### config.mk
export PLATFORM = ihp-sg13g2
export DESIGN_NAME = mem_access_stage
export DESIGN_NICKNAME = d
export VERILOG_FILES = /design/src/rtl/mem_access_stage.sv
export SDC_FILE = /design/constraint.sdc
export NUM_CORES = 1
export LEC_CHECK = 0
export ABC_AREA = 1
export BUFFER_PORTS_ARGS = -buffer_cell sg13g2_buf_2
export CORE_MARGIN = 20
export CORE_UTILIZATION = 45
export DETAILED_ROUTE_END_ITERATION = 8
export PLACE_DENSITY_LB_ADDON = 0.15
export SLEW_MARGIN = 25
export SYNTH_ARGS = -nofsm -noshare
export SYNTH_HDL_FRONTEND = slang
export SYNTH_SLANG_ARGS = --single-unit
### constraint.sdc
create_clock -name clk -period 1.93 [get_ports clk]
set_input_delay 0.2895 -clock clk [delete_from_list [all_inputs] [get_ports clk]]
set_output_delay 0.2895 -clock clk [all_outputs]
set_load 0.02 [all_outputs]
### src/rtl/mem_access_stage.sv
// MEM pipeline stage: runs loads/stores over a single-outstanding data bus, checks alignment,
// aborts on a wait-cycle timeout and registers the MEM/WB outputs.
module mem_access_stage #(
  parameter int unsigned TIMEOUT = 16
) (
  input  logic        clk,
  input  logic        reset_n,
  input  logic [1:0]  WB,
  input  logic        mem_read,
  input  logic        mem_write,
  input  logic [1:0]  mem_size,
  input  logic        mem_unsigned,
  input  logic [31:0] ALU_result,
  input  logic [31:0] write_data,
  input  logic [4:0]  RegDst_address,
  output logic        bus_req,
  output logic        bus_we,
  output logic [31:0] bus_addr,
  output logic [3:0]  bus_be,
  output logic [31:0] bus_wdata,
  input  logic        bus_ack,
  input  logic [31:0] bus_rdata,
  output logic        stall,
  output logic [1:0]  _WB,
  output logic [31:0] _read_data,
  output logic [31:0] _ALU_result,
  output logic [4:0]  _RegDst_address,
  output logic        mem_exception,
  output logic        bus_error
);

  typedef enum logic {StIdle, StBus} state_e;

  state_e      r_state;
  logic [7:0]  r_cnt;
  logic [1:0]  r_wb;
  logic [31:0] r_alu;
  logic [4:0]  r_rd;
  logic [1:0]  r_size;
  logic        r_unsigned;
  logic        r_is_load;

  logic        w_mem_op;
  logic        w_misalign;
  logic        w_fault;
  logic        w_start;
  logic        w_timeout;
  logic [3:0]  w_be;
  logic [31:0] w_wdata;
  logic [7:0]  w_byte;
  logic [15:0] w_half;
  logic [31:0] w_load;

  assign w_mem_op   = mem_read | mem_write;
  assign w_misalign = ((mem_size == 2'b01) & ALU_result[0]) |
                      ((mem_size == 2'b10) & (|ALU_result[1:0]));
  assign w_fault    = w_mem_op & (w_misalign | (mem_size == 2'b11) | (mem_read & mem_write));
  assign w_start    = w_mem_op & ~w_fault;
  assign w_timeout  = (r_cnt == 8'(TIMEOUT - 1));

  // Stall is gated by reset so upstream never freezes while the stage is held in reset.
  assign stall = reset_n & (((r_state == StIdle) & w_start) | ((r_state == StBus) & ~bus_ack));

  always_comb begin
    w_be    = 4'b1111;
    w_wdata = write_data;
    unique case (mem_size)
      2'b00: begin
        w_be    = 4'b0001 << ALU_result[1:0];
        w_wdata = {4{write_data[7:0]}};
      end
      2'b01: begin
        w_be    = ALU_result[1] ? 4'b1100 : 4'b0011;
        w_wdata = {2{write_data[15:0]}};
      end
      default: ;
    endcase
  end

  assign w_byte = bus_rdata[{r_alu[1:0], 3'b000} +: 8];
  assign w_half = r_alu[1] ? bus_rdata[31:16] : bus_rdata[15:0];

  always_comb begin
    w_load = bus_rdata;
    unique case (r_size)
      2'b00:   w_load = r_unsigned ? {24'b0, w_byte} : {{24{w_byte[7]}}, w_byte};
      2'b01:   w_load = r_unsigned ? {16'b0, w_half} : {{16{w_half[15]}}, w_half};
      default: ;
    endcase
  end

  always_ff @(posedge clk or negedge reset_n) begin
    if (!reset_n) begin
      r_state         <= StIdle;
      r_cnt           <= 8'd0;
      r_wb            <= 2'b0;
      r_alu           <= 32'b0;
      r_rd            <= 5'b0;
      r_size          <= 2'b0;
      r_unsigned      <= 1'b0;
      r_is_load       <= 1'b0;
      bus_req         <= 1'b0;
      bus_we          <= 1'b0;
      bus_addr        <= 32'b0;
      bus_be          <= 4'b0;
      bus_wdata       <= 32'b0;
      _WB             <= 2'b0;
      _read_data      <= 32'b0;
      _ALU_result     <= 32'b0;
      _RegDst_address <= 5'b0;
      mem_exception   <= 1'b0;
      bus_error       <= 1'b0;
    end else begin
      mem_exception <= 1'b0;
      bus_error     <= 1'b0;
      unique case (r_state)
        StIdle: begin
          if (w_start) begin
            r_state    <= StBus;
            r_cnt      <= 8'd0;
            r_wb       <= WB;
            r_alu      <= ALU_result;
            r_rd       <= RegDst_address;
            r_size     <= mem_size;
            r_unsigned <= mem_unsigned;
            r_is_load  <= mem_read;
            bus_req    <= 1'b1;
            bus_we     <= mem_write;
            bus_addr   <= {ALU_result[31:2], 2'b00};
            bus_be     <= w_be;
            bus_wdata  <= w_wdata;
            _WB        <= 2'b0;
          end else begin
            _WB             <= w_fault ? 2'b0 : WB;
            _ALU_result     <= ALU_result;
            _RegDst_address <= RegDst_address;
            _read_data      <= 32'b0;
            mem_exception   <= w_fault;
          end
        end
        StBus: begin
          if (bus_ack) begin
            r_state         <= StIdle;
            bus_req         <= 1'b0;
            bus_we          <= 1'b0;
            _WB             <= r_wb;
            _ALU_result     <= r_alu;
            _RegDst_address <= r_rd;
            _read_data      <= r_is_load ? w_load : 32'b0;
          end else if (w_timeout) begin
            r_state   <= StIdle;
            bus_req   <= 1'b0;
            bus_we    <= 1'b0;
            bus_error <= 1'b1;
            _WB       <= 2'b0;
          end else begin
            r_cnt <= r_cnt + 8'd1;
          end
        end
      endcase
    end
  end

endmodule

## Yosys cells after proc, flatten, opt, wreduce, memory -nomap -nowiden

Index checks and enable logic that the tools add are counted.

| storage, ports and cells | value |
|---|---|
| flip-flop bits (word level) | 193 |
| latch bits | 0 |
| RAM bits | 0 |
| memory bits (read-only) | 0 |
| bits of input ports | 111 |
| output and inout bits | 144 |
| logic and storage cells | 97 |
| memories kept | 0 |

| operators by class | value |
|---|---|
| add/subtract/negate cells | 1 |
| multipliers | 0 |
| divide/modulo/power cells | 0 |
| order comparisons | 0 |
| eq/ne operators | 11 |
| shift operators | 2 |
| multiplexer cells | 41 |
| bitwise operators | 16 |
| reduce and logical (&&, ||, !) cells | 7 |

Operators with widths:

| operator | count |
|---|---|
| $pmux 32 s2 | 4 |
| $mux 32 | 7 |
| $shiftx 32x6->8 | 1 |
| $mux 8 | 3 |
| $mux 16 | 1 |
| $pmux 8 s2 | 1 |
| $mux 1 | 12 |
| $mux 5 | 2 |
| $ne 2x2->1 const B | 5 |
| $pmux 5 s2 | 1 |
| $add 8x1->8 const B | 1 |
| $and 1x1->1 | 8 |
| $eq 8x4->1 const B | 1 |
| $mux 2 | 4 |
| $pmux 4 s2 | 1 |
| $pmux 1 s2 | 3 |
| $reduce_and 2->1 | 3 |
| $or 1x1->1 | 5 |
| $eq 2x1->1 const B | 2 |
| $eq 2x2->1 const B | 2 |
| $logic_not 2->1 | 2 |
| $mux 4 | 1 |
| $pmux 2 s2 | 1 |
| $shl 1x2->4 const A | 1 |
| other kinds (4) | 6 |

## Depth between registers and ports, before layout

Gate-level depths: netlist of the first run.

| depth | value |
|---|---|
| depth after elaboration | 11 |
| depth in mapped cells | 11 |
| depth with buffers taken out | 9 |

## Least setup slack after synthesis of the first run

OpenSTA, ideal clock, no wires.

| timing | value |
|---|---|
| path type | input to output |
| start | input port mem_size[1] |
| end | output port stall |
| data arrival time | 1.077 ns |
| data required time | 1.640 ns |
| path slack | 0.564 ns |
| stages on the path | 10 |
| buffers on the path | 4 |
| cell sequence | inv_1 -> nand2_2 -> nand2_2 -> nand4_1 -> buf_2 -> nand2_2 -> buf_8 -> buf_8 -> buf_8 -> and2_1 |

| between the ends | value |
|---|---|
| cells in the longest elaborated chain, start to end | 11 |

RTL lines:

| element | RTL line | text |
|---|---|---|
| start, declared | 11 | `input logic [1:0] mem_size,` |
| $eq 2x1->1 / $eq 2x2->1 (equally long branches) | 55, 56 |  |
| $and 1x1->1, on equally long branches | 55, 56 |  |
| $or 1x1->1 | 55 | `assign w_misalign = ((mem_size == 2'b01) & ALU_result[0]) \|` |
| $or 1x1->1 (*) (2 in a row) | 57 | `assign w_fault = w_mem_op & (w_misalign \| (mem_size == 2'b11) \| (mem_read & mem_write));` |
| $and 1x1->1 (*) | 57 |  |
| $not 1->1 (*) | 58 | `assign w_start = w_mem_op & ~w_fault;` |
| $and 1x1->1 (*) | 58 |  |
| $and 1x1->1 (*) | 62 | `assign stall = reset_n & (((r_state == StIdle) & w_start) \| ((r_state == StBus) & ~bus_ack));` |
| $or 1x1->1 (*) | 62 |  |
| $and 1x1->1 (*) | 62 |  |
| end, declared | 23 | `output logic stall,` |

Mark *: on every way between the ends. The rest lies on a longest branch, timed or not.

## Worst setup path in the final report of the first run

| timing | value |
|---|---|
| start | register r_state |
| end | output port stall |

| between the ends | value |
|---|---|
| cells in the longest elaborated chain, start to end | 4 |

RTL lines:

| element | RTL line | text |
|---|---|---|
| start, declared | 34 | `state_e r_state;` |
| start signal, assigned | 94 | `r_state <= StIdle;` |
| start signal, assigned | 119 | `r_state <= StBus;` |
| start signal, assigned | 143 | `r_state <= StIdle;` |
| $not 1->1 (no line) | -- |  |
| $and 1x1->1 | 62 |  |
| $or 1x1->1 (*) | 62 |  |
| $and 1x1->1 (*) | 62 |  |

Marked as above.

==> results.py, run 1 <==
metrics = {
    "status": {
        "outcome": "finished with violations",
        "violations": "fanout limit",
    },
    "timing": {
        "max_freq_mhz": 570.2,
        "drv_slew": 0,
        "fin_setup_tns_ps": 0,
        "relSlewSlack_pct": 85.53,
        "rsz0062_at_grt": "no",
        "fanout_violations": 1,
        "hold_viol": 0,
        "skew_ps": 23.06,
        "hold_slack_ps": 97.30,
        "min_period_ps": 1754,
        "fin_ws_ps": 176.3,
        "fin_crit_sh_pct": 90.87,
        "setup_violations": 0,
        "tightest_slew_ps": 362.8,
    },
    "global_route": {
        "antenna_found_initial": 0,
        "grt-ovfl-total": 0,
        "grt_max_degree": 17,
        "grt_pass1_wl_mm": 50.15,
        "grt_pass1_vias": 7434,
        "gr-usage-all-layers_pct": 9.116,
    },
    "die": {
        "rows": 46,
        "start_util_pct": 46.40,
        "die_area_um2": 47820,
        "nWellTaps": 0,
        "top_level_ports": 255,
        "dieWidth_um": 218.7,
        "die_h_um": 218.7,
        "core-area_um2": 30960,
    },
    "clocking": {
        "clkTransAtPathRegs_ps": 30,
        "clk_latency_ps": 380,
        "cts_sinks": 163,
        "cts_tree": "done",
        "cts_setup_buffers": 0,
        "clock_path_buffers": 3,
        "cts-root-buf": "buf_8",
        "cts_hold_buf": 0,
        "htree_levels": 5,
        "ctsResizeCount": 0,
        "cts_buffers": 49,
    },
    "route": {
        "wl_mm": 32.91,
        "dr_total_vias": 6970,
        "post_drt_wl_per_cell_um": 26.10,
        "drcViolationCount": 0,
        "top_layer": "Metal4",
        "dr_wl_metal3_mm": 16.25,
        "metal4_length_um": 695,
        "via_per_inst": 5.527,
        "wl_metal2_mm": 15.96,
        "ant_nets": 0,
        "drt_iter0_markers": 250,
        "first_pass_iters": 4,
    },
    "critical_path": {
        "arrival_ps": 1460,
        "worstSetupPathType": "flip-flop to output port",
        "worst_setup_path_start_kind": "flip-flop",
        "reg2reg_depth": 7,
        "reg2reg_from": "r_state",
        "r2r-end": "_ALU_result[29]",
        "critPathLaunch": "r_state",
        "endpoint": "stall",
        "critical_path_required_ps": 1640,
        "r2r_slack_ps": 400,
        "cp_max_fo": 7,
        "crit_path_end_kind": "output port",
    },
    "final_layout": {
        "syn_to_final_growth_pct": 26.51,
        "regArea_um2": 7985,
        "multi_input_area_um2": 5144,
        "post-route-cell-area_um2": 18170,
        "drive_above_1_share_pct": 25.14,
        "nNetsFinal": 1371,
        "antenna_cells": 0,
        "finalNonFillerCells": 1261,
        "fillers": 1735,
    },
    "hold_path": {
        "hp-class": "input port to flip-flop",
        "whs_path_depth": 3,
    },
    "synthesis": {
        "ys_warn_count": 1,
        "synthCells": 935,
        "ys_ff_latch": 163,
        "synth_area_um2": 14370,
        "yosysSeqAreaShare_pct": 55.58,
        "synth_cell_types": 26,
        "syn_avg_cell_area_um2": 15.37,
    },
    "place": {
        "gp_congestion": 0.6092,
        "port_buffers": 252,
        "pre_cts_slack_ps": 153.2,
        "dpl-instance-area_um2": 16650,
        "post-place-cells": 1209,
        "hpwl_mm": 26.78,
    },
    "power": {
        "p_leak_uw": 0.9124,
        "ir_drop_uv": 8383,
        "cellPowerDensity_nw_per_um2": 631.8,
    },
    "run": {
        "drv_cap": 0,
    },
}
[cell families (layout without fill, tap and decap cells)]
group | count (synthesis) | count (layout) | share of synthesized area [%]
simple gates | 386 | 386 | 20.32
compound gates | 211 | 211 | 13.84
flops | 163 | 163 | 55.58
buf+inv | 161 | 486 | 8.563
mux | 13 | 13 | 1.642
other cells | 1 | 2 | 0.05052
[cell usage after synthesis, drive strengths merged]
| master | instances | share of area, % |
|---|---|---|
| nand2 | 298 | 15 |
| nand4 | 2 | 0.15 |
| and2 | 1 | 0.063 |
| a21o | 2 | 0.18 |
| dfrbpq | 163 | 56 |
| nand2b | 6 | 0.38 |
| o21ai | 144 | 9.1 |
| inv | 72 | 2.7 |
| buf | 89 | 5.8 |
| nor2 | 45 | 2.3 |
| and3 | 1 | 0.088 |
| a22oi | 13 | 0.98 |
| mux2 | 13 | 1.6 |
| a221oi | 8 | 0.81 |
| a21oi | 44 | 2.8 |
| nor3 | 2 | 0.18 |
| tielo | 1 | 0.051 |
| nand3 | 25 | 1.6 |
| nor2b | 6 | 0.38 |
[sequential cells by signal, indices dropped and copies added, names as in the netlist, 2 cells and up]
signal and cells:
r_cnt 8, r_size 2, _RegDst_address 5, r_alu 32, bus_wdata 32, r_rd 5
_read_data 32, _ALU_result 32, r_wb 2, _WB 2, bus_be 4
[report_power, final]
part	switching [µW]	internal (µW)	total, µW
Clock	1080	2460	3540
Combinational	1280	798	2080
Sequential	300	5560	5860
Total	2670	8810	11500
[worst min-delay path by stage]
stage	from	endpoint	slack (ps)
after floorplan	r_cnt[2]	r_cnt[2]	260
after global placement	r_cnt[6]	r_cnt[6]	270
after detailed placement	_WB[1]	_WB[1]	280
after CTS	ALU_result[12]	r_alu[12]	70
after global routing	mem_unsigned	r_unsigned	20
final	mem_unsigned	r_unsigned	100
[cell usage in the layout, fill, tap and decap left out, types with 2 or more instances in the layout]
cell	count
nand2_1	292
buf_2	257
dfrbpq_1	163
o21ai_1	144
buf_1	103
inv_1	74
nor2_1	44
a21oi_1	44
buf_8	34
nand3_1	25
buf_16	16
mux2_1	13
a22oi_1	13
a221oi_1	8
nand2_2	6
nand2b_1	6
nor2b_1	6
nand4_1	2
a21o_1	2
tielo	2
[critical path: stages (launching register included)]
cell and delay, ps:
dfrbpq_1 230, nor2_1 140, nand4_1 300, nand2_2 200, and2_1 120, buf_2 110
[metrics by stage]
stage                     utilization (%)  power (µW)
after global routing                58.70       11990
after floorplan                         -        7119
after detailed placement            53.79        8001
after global placement              53.79        7974
final                               58.70       11480
after CTS                           58.70       11580
[final cells by class]
cell class	count	area share [%]
sequential	163	43.94
multi-input combinational	610	28.30
timing repair buffer	362	17.15
clock buffer	49	8.276
inverter	72	2.166
clock inverter	3	0.08985
tie	2	0.07986
[routing by layer]
layer	GRT usage [%]	vias up
Metal1	-	3776
Metal2	20.84	3108
Metal3	16.09	86
Metal4	0	0
Metal5	0	-
Note: power is estimated with default switching activity, not from simulation.
==> run 2: changes to the inputs <==
==> constraint.sdc (replaced) <==
create_clock -name clk -period 1.93 [get_ports clk]
set_input_delay 0.386 -clock clk [delete_from_list [all_inputs] [get_ports clk]]
set_output_delay 0.386 -clock clk [all_outputs]
set_load 0.02 [all_outputs]
==> run 2 against run 1 <==
Against the previous run: the run still ends with fanout limit unresolved; worst setup slack improved by 4.1 ps; combinational power about the same; critical endpoint unchanged; clock power about the same; hold slack better by 110 ps; non-clock buffer count is 2 higher; final cell count is 0.16% higher; clock-buffer cell count stayed put; register-to-register slack better by 70 ps; global-route usage about the same; maximum frequency is 0.23% higher.
==> results.py, run 2 (synthesized netlist as in run 1, its figures left out) <==
metrics = {
    "status": {
        "outcome": "finished with violations",
        "violations": "fanout limit",
    },
    "clocking": {
        "cts_tree": "done",
        "clkTransAtPathRegs_ps": 30,
        "htree_levels": 5,
        "cts-root-buf": "buf_8",
        "cts_sinks": 163,
        "cts_setup_buffers": 0,
        "cts_buffers": 49,
        "cts_hold_buf": 0,
        "clock_path_buffers": 3,
        "clk_latency_ps": 370,
    },
    "final_layout": {
        "antenna_cells": 0,
        "nNetsFinal": 1373,
        "fillers": 1743,
        "syn_to_final_growth_pct": 26.53,
        "layout_common_cells": "nand2_1, buf_2, dfrbpq_1, o21ai_1, buf_1",
        "drive_above_1_share_pct": 25.02,
        "multi_input_area_um2": 5144,
        "regArea_um2": 7985,
        "final_common_cell": "nand2_1",
    },
    "global_route": {
        "grt_pass1_vias": 7431,
        "grt-ovfl-total": 0,
        "gr-usage-all-layers_pct": 9.082,
        "grt_pass1_wl_mm": 50.10,
        "grt_max_degree": 17,
        "antenna_found_initial": 0,
    },
    "critical_path": {
        "worst_setup_path_start_kind": "flip-flop",
        "critPathBufInv": 3,
        "crit_chain": "inv_2 -> nor2_1 -> inv_1 -> nand2_2 -> and2_1 -> buf_2",
        "arrival_ps": 1360,
        "crit_slowest_cell": "dfrbpq_1",
        "cp_top_family": "buffers and inverters",
        "crit_path_end_kind": "output port",
        "worstSetupPathType": "flip-flop to output port",
        "cp_max_fo": 8,
        "critical_path_required_ps": 1540,
        "timing.critical_path.slowest_cell_delay_ps": 290,
    },
    "power": {
        "power.switching_uw": 2688,
        "p_leak_uw": 0.9094,
        "p_sw_share_pct": 23.37,
        "power.share.clock_pct": 31.0,
        "cellPowerDensity_nw_per_um2": 632.6,
        "intPower_uw": 8811,
        "pwr-share-comb_pct": 18.1,
        "ir_drop_uv": 18330,
        "p_seq_share_pct": 51.0,
    },
    "timing": {
        "fin_crit_sh_pct": 90.65,
        "min_period_ps": 1750,
        "rsz0062_at_grt": "no",
        "setup_violations": 0,
        "relSlewSlack_pct": 86.23,
        "max_freq_mhz": 571.5,
        "hold_viol": 0,
        "fanout_violations": 1,
        "fin_setup_tns_ps": 0,
        "tightest_slew_ps": 345.3,
        "hold_slack_ps": 207.0,
        "skew_ps": 6.922,
        "drv_slew": 0,
        "fin_ws_ps": 180.4,
    },
    "route": {
        "post_drt_wl_per_cell_um": 26.06,
        "via_per_inst": 5.563,
        "wl_mm": 32.91,
        "dr_total_vias": 7026,
        "first_pass_iters": 4,
        "ant_nets": 0,
        "drt_iter0_markers": 268,
        "drcViolationCount": 0,
    },
    "hold_path": {
        "hp-class": "input port to flip-flop",
    },
    "die": {
        "rows": 46,
        "top_level_ports": 255,
        "die_area_um2": 47820,
        "die_h_um": 218.7,
        "core-area_um2": 30960,
        "start_util_pct": 46.40,
        "nWellTaps": 0,
        "dieWidth_um": 218.7,
    },
    "place": {
        "pre_cts_slack_ps": 196.0,
        "gp_congestion": 0.5993,
        "port_buffers": 252,
        "hpwl_mm": 26.67,
    },
    "run": {
        "drv_cap": 0,
    },
}
[run 2: cell types whose count changed in the layout (fill, tap and decap cells not counted), sizes merged]
cell and delta:
buf +2
[run 2: path summary, 6_finish.rpt]
check,from,end,cells after the start,slack (ps)
setup reg to reg,r_state,bus_wdata[31],7,470
max in group asynchronous,reset_n,_ALU_result[31],4,950
hold / removal,ALU_result[13],r_alu[13],3,210
hold reg to reg,_WB[0],_WB[0],2,280
min in group asynchronous,reset_n,bus_req,2,420
setup / recovery,r_state,stall,6,180
[run 2: cell type report]
class                           count  share of cell area, %
Clock buffer                       49                  8.274
Clock inverter                      3                0.08983
Inverter                           72                  2.176
Multi-Input combinational cell    610                  28.30
Sequential cell                   163                  43.93
Tie cell                            2                0.07985
Timing Repair Buffer              364                  17.16
[run 2: through the flow]
stage	total power, µW	utilization [%]	instance area (µm²)	cells
floorplan	7119	-	14370	936
global placement	7974	53.79	16660	1211
detailed placement	7999	53.79	16660	1211
CTS	11580	58.70	18180	1263
global route	11990	58.71	18180	1263
finish	11500	58.71	18180	1263
[run 2: worst reg2reg max path, stage by stage (launching register included)]
cell and delay, ps:
dfrbpq_1 260, nor2_1 140, nand4_1 210, buf_1 190, buf_2 140, buf_2 120, buf_1 150, o21ai_1 110
[run 2: power groups by stage]
stage	logic [µW]	registers (µW)	clock network, µW
detailed placement	2110	5890	0
CTS	2110	5870	3600
global route	2300	5920	3760
floorplan	1050	6070	0
finish	2080	5860	3560
global placement	2080	5900	0
[run 2: per-layer routing]
metal | up-vias | global-route usage, % | wire length, µm | part of all wire (%)
Metal1 | 3773 | - | - | -
Metal2 | 3194 | 20.40 | 15990 | 49
Metal3 | 59 | 16.31 | 16520 | 50
Metal4 | 0 | 0 | 400 | 1.2
Metal5 | - | 0 | 0 | 0
[run 2: timing repair]
item	CTS	global route
endpoints found under the hold margin	0	0
gates resized for setup	0	1
setup endpoints to repair	0	1
==> run 3: changes to the inputs <==
--- a/config.mk
+++ b/config.mk
@@ -6,7 +6,7 @@
 export NUM_CORES = 1
 export LEC_CHECK = 0
 export ABC_AREA = 1
-export BUFFER_PORTS_ARGS = -buffer_cell sg13g2_buf_2
+export BUFFER_PORTS_ARGS = -buffer_cell sg13g2_buf_4
 export CORE_MARGIN = 20
 export CORE_UTILIZATION = 45
 export DETAILED_ROUTE_END_ITERATION = 8
==> run 3 against run 2 <==
Against the previous run: the run still ends with fanout limit unresolved; worst setup slack better by 57 ps; via count is 0.51% higher; total power is 3.1% higher; die area stayed put; clock-buffer cell count stayed put; critical path depth is 1 lower; combinational power is 16% higher; sequential power hardly changed; largest cell class unchanged.
==> results.py, run 3 (synthesized netlist as in run 1, its figures left out) <==
metrics = {
    "status": {
        "outcome": "finished with violations",
        "violations": "fanout limit",
    },
    "route": {
        "first_pass_iters": 4,
        "post_drt_wl_per_cell_um": 26.57,
        "drcViolationCount": 0,
        "via_per_inst": 5.587,
        "drt_iter0_markers": 253,
        "wl_mm": 33.58,
        "ant_nets": 0,
        "dr_total_vias": 7062,
    },
    "clocking": {
        "clkTransAtPathRegs_ps": 30,
        "cts_buffers": 49,
        "cts_hold_buf": 0,
        "cts_setup_buffers": 0,
        "clk_latency_ps": 370,
        "ctsResizeCount": 0,
        "cts_tree": "done",
        "htree_levels": 5,
        "cts_sinks": 163,
        "cts-root-buf": "buf_8",
        "clock_path_buffers": 3,
    },
    "timing": {
        "fin_crit_sh_pct": 87.70,
        "hold_viol": 0,
        "max_freq_mhz": 590.8,
        "fin_ws_ps": 237.4,
        "drv_slew": 0,
        "fanout_violations": 1,
        "relSlewSlack_pct": 84.31,
        "rsz0062_at_grt": "no",
        "fin_setup_tns_ps": 0,
        "tightest_slew_ps": 393.3,
        "setup_violations": 0,
        "min_period_ps": 1693,
        "skew_ps": 4.421,
    },
    "global_route": {
        "grt-ovfl-total": 0,
        "grt_pass1_wl_mm": 50.90,
        "grt_max_degree": 17,
        "grt_pass1_vias": 7391,
        "gr-usage-all-layers_pct": 9.284,
        "antenna_found_initial": 0,
    },
    "final_layout": {
        "drive_above_1_share_pct": 25.16,
        "layout_common_cells": "nand2_1, buf_4, dfrbpq_1, o21ai_1, buf_1",
        "syn_to_final_growth_pct": 36.22,
        "nNetsFinal": 1374,
        "fillers": 1625,
        "antenna_cells": 0,
        "final_common_cell": "nand2_1",
    },
    "power": {
        "ir_drop_uv": 21410,
        "power_uw": 11860,
        "intPower_uw": 9131,
        "pwr-share-comb_pct": 20.4,
        "p_seq_share_pct": 49.7,
        "power.switching_uw": 2726,
        "p_sw_share_pct": 22.99,
        "cellPowerDensity_nw_per_um2": 605.9,
        "p_leak_uw": 0.8654,
        "power.share.clock_pct": 29.9,
    },
    "critical_path": {
        "worstSetupPathType": "flip-flop to output port",
        "critical_path_required_ps": 1540,
        "crit_path_end_kind": "output port",
        "timing.critical_path.slowest_cell_delay_ps": 220,
        "crit_chain": "nor2_1 -> nand4_1 -> nand2_2 -> and2_1 -> buf_4",
        "cp_max_fo": 8,
        "reg2reg_from": "r_state",
        "r2r_slack_ps": 490,
        "reg2reg_depth": 7,
        "worst_setup_path_start_kind": "flip-flop",
        "crit_slowest_cell": "dfrbpq_1",
        "arrival_ps": 1310,
        "r2r-end": "r_alu[27]",
    },
    "die": {
        "rows": 46,
        "core-area_um2": 30960,
        "nWellTaps": 0,
        "dieWidth_um": 218.7,
        "start_util_pct": 46.40,
        "die_h_um": 218.7,
        "top_level_ports": 255,
        "die_area_um2": 47820,
    },
    "hold_path": {
        "whs_path_depth": 3,
        "min_from": "mem_unsigned",
        "hp-class": "input port to flip-flop",
        "hold_path_end": "r_unsigned",
    },
    "place": {
        "gp_congestion": 0.6006,
        "pre_cts_slack_ps": 162.6,
        "port_buffers": 252,
        "hpwl_mm": 27.50,
    },
    "run": {
        "drv_cap": 0,
    },
}
[run 3: cell types whose count changed in the layout (fill, tap and decap cells not counted), sizes merged]
| cell | delta |
|---|---|
| buf | +1 |
[run 3: cell type report]
| cell class | instances | area (µm²) | area share (%) |
|---|---|---|---|
| Clock buffer | 49 | 1504 | 7.686 |
| Inverter | 72 | 393.7 | 2.012 |
| Clock inverter | 3 | 16.33 | 0.08344 |
| Tie cell | 2 | 14.52 | 0.07417 |
| Sequential cell | 163 | 7985 | 40.80 |
| Timing Repair Buffer | 365 | 4512 | 23.06 |
| Multi-Input combinational cell | 610 | 5144 | 26.28 |
[run 3: power by group through the flow]
| stage | clock network [µW] | registers (µW) | logic [µW] |
|---|---|---|---|
| 2_1_floorplan | 0 | 6070 | 1050 |
| 3_3_place_gp | 0 | 5930 | 2390 |
| 3_5_place_dp | 0 | 5920 | 2430 |
| 4_1_cts | 3580 | 5900 | 2440 |
| 5_1_grt | 3740 | 5960 | 2640 |
| 6_report | 3550 | 5890 | 2410 |
[run 3: worst max-delay path, delay by kind of cell (launching register included)]
kind	cells	cell delay [ps]
and+or+nand+nor	4	610
DFF	1	220
buffers and inverters	1	110
[run 3: how the worst max path moves through the flow]
stage	start	end	slack, ps	depth (start not counted)
finish	r_state	stall	240	5
global route	r_state	stall	120	5
CTS	r_state	stall	210	5
detailed placement	mem_size[1]	r_alu[27]	160	10
global placement	mem_size[1]	bus_wdata[31]	290	10
floorplan	mem_size[1]	stall	370	10
[run 3: per-layer routing]
| metal | part of all wire (%) | wire length [µm] | global-route usage, % |
|---|---|---|---|
| Metal3 | 49 | 16400 | 15.99 |
| Metal2 | 50 | 16740 | 21.60 |
| Metal5 | 0.021 | 7 | 0 |
| Metal4 | 1.3 | 441 | 0.1289 |
[run 3: per-stage QoR]
stage          cell area, µm²  std cells  hold slack (ps)  util, %
2_1_floorplan           14370        936            261.6        -
3_3_place_gp            18050       1212            272.4    58.29
3_5_place_dp            18050       1212            274.0    58.29
4_1_cts                 19570       1264            183.4    63.20
5_1_grt                 19570       1264            175.5    63.20
6_report                19570       1264            200.7    63.20
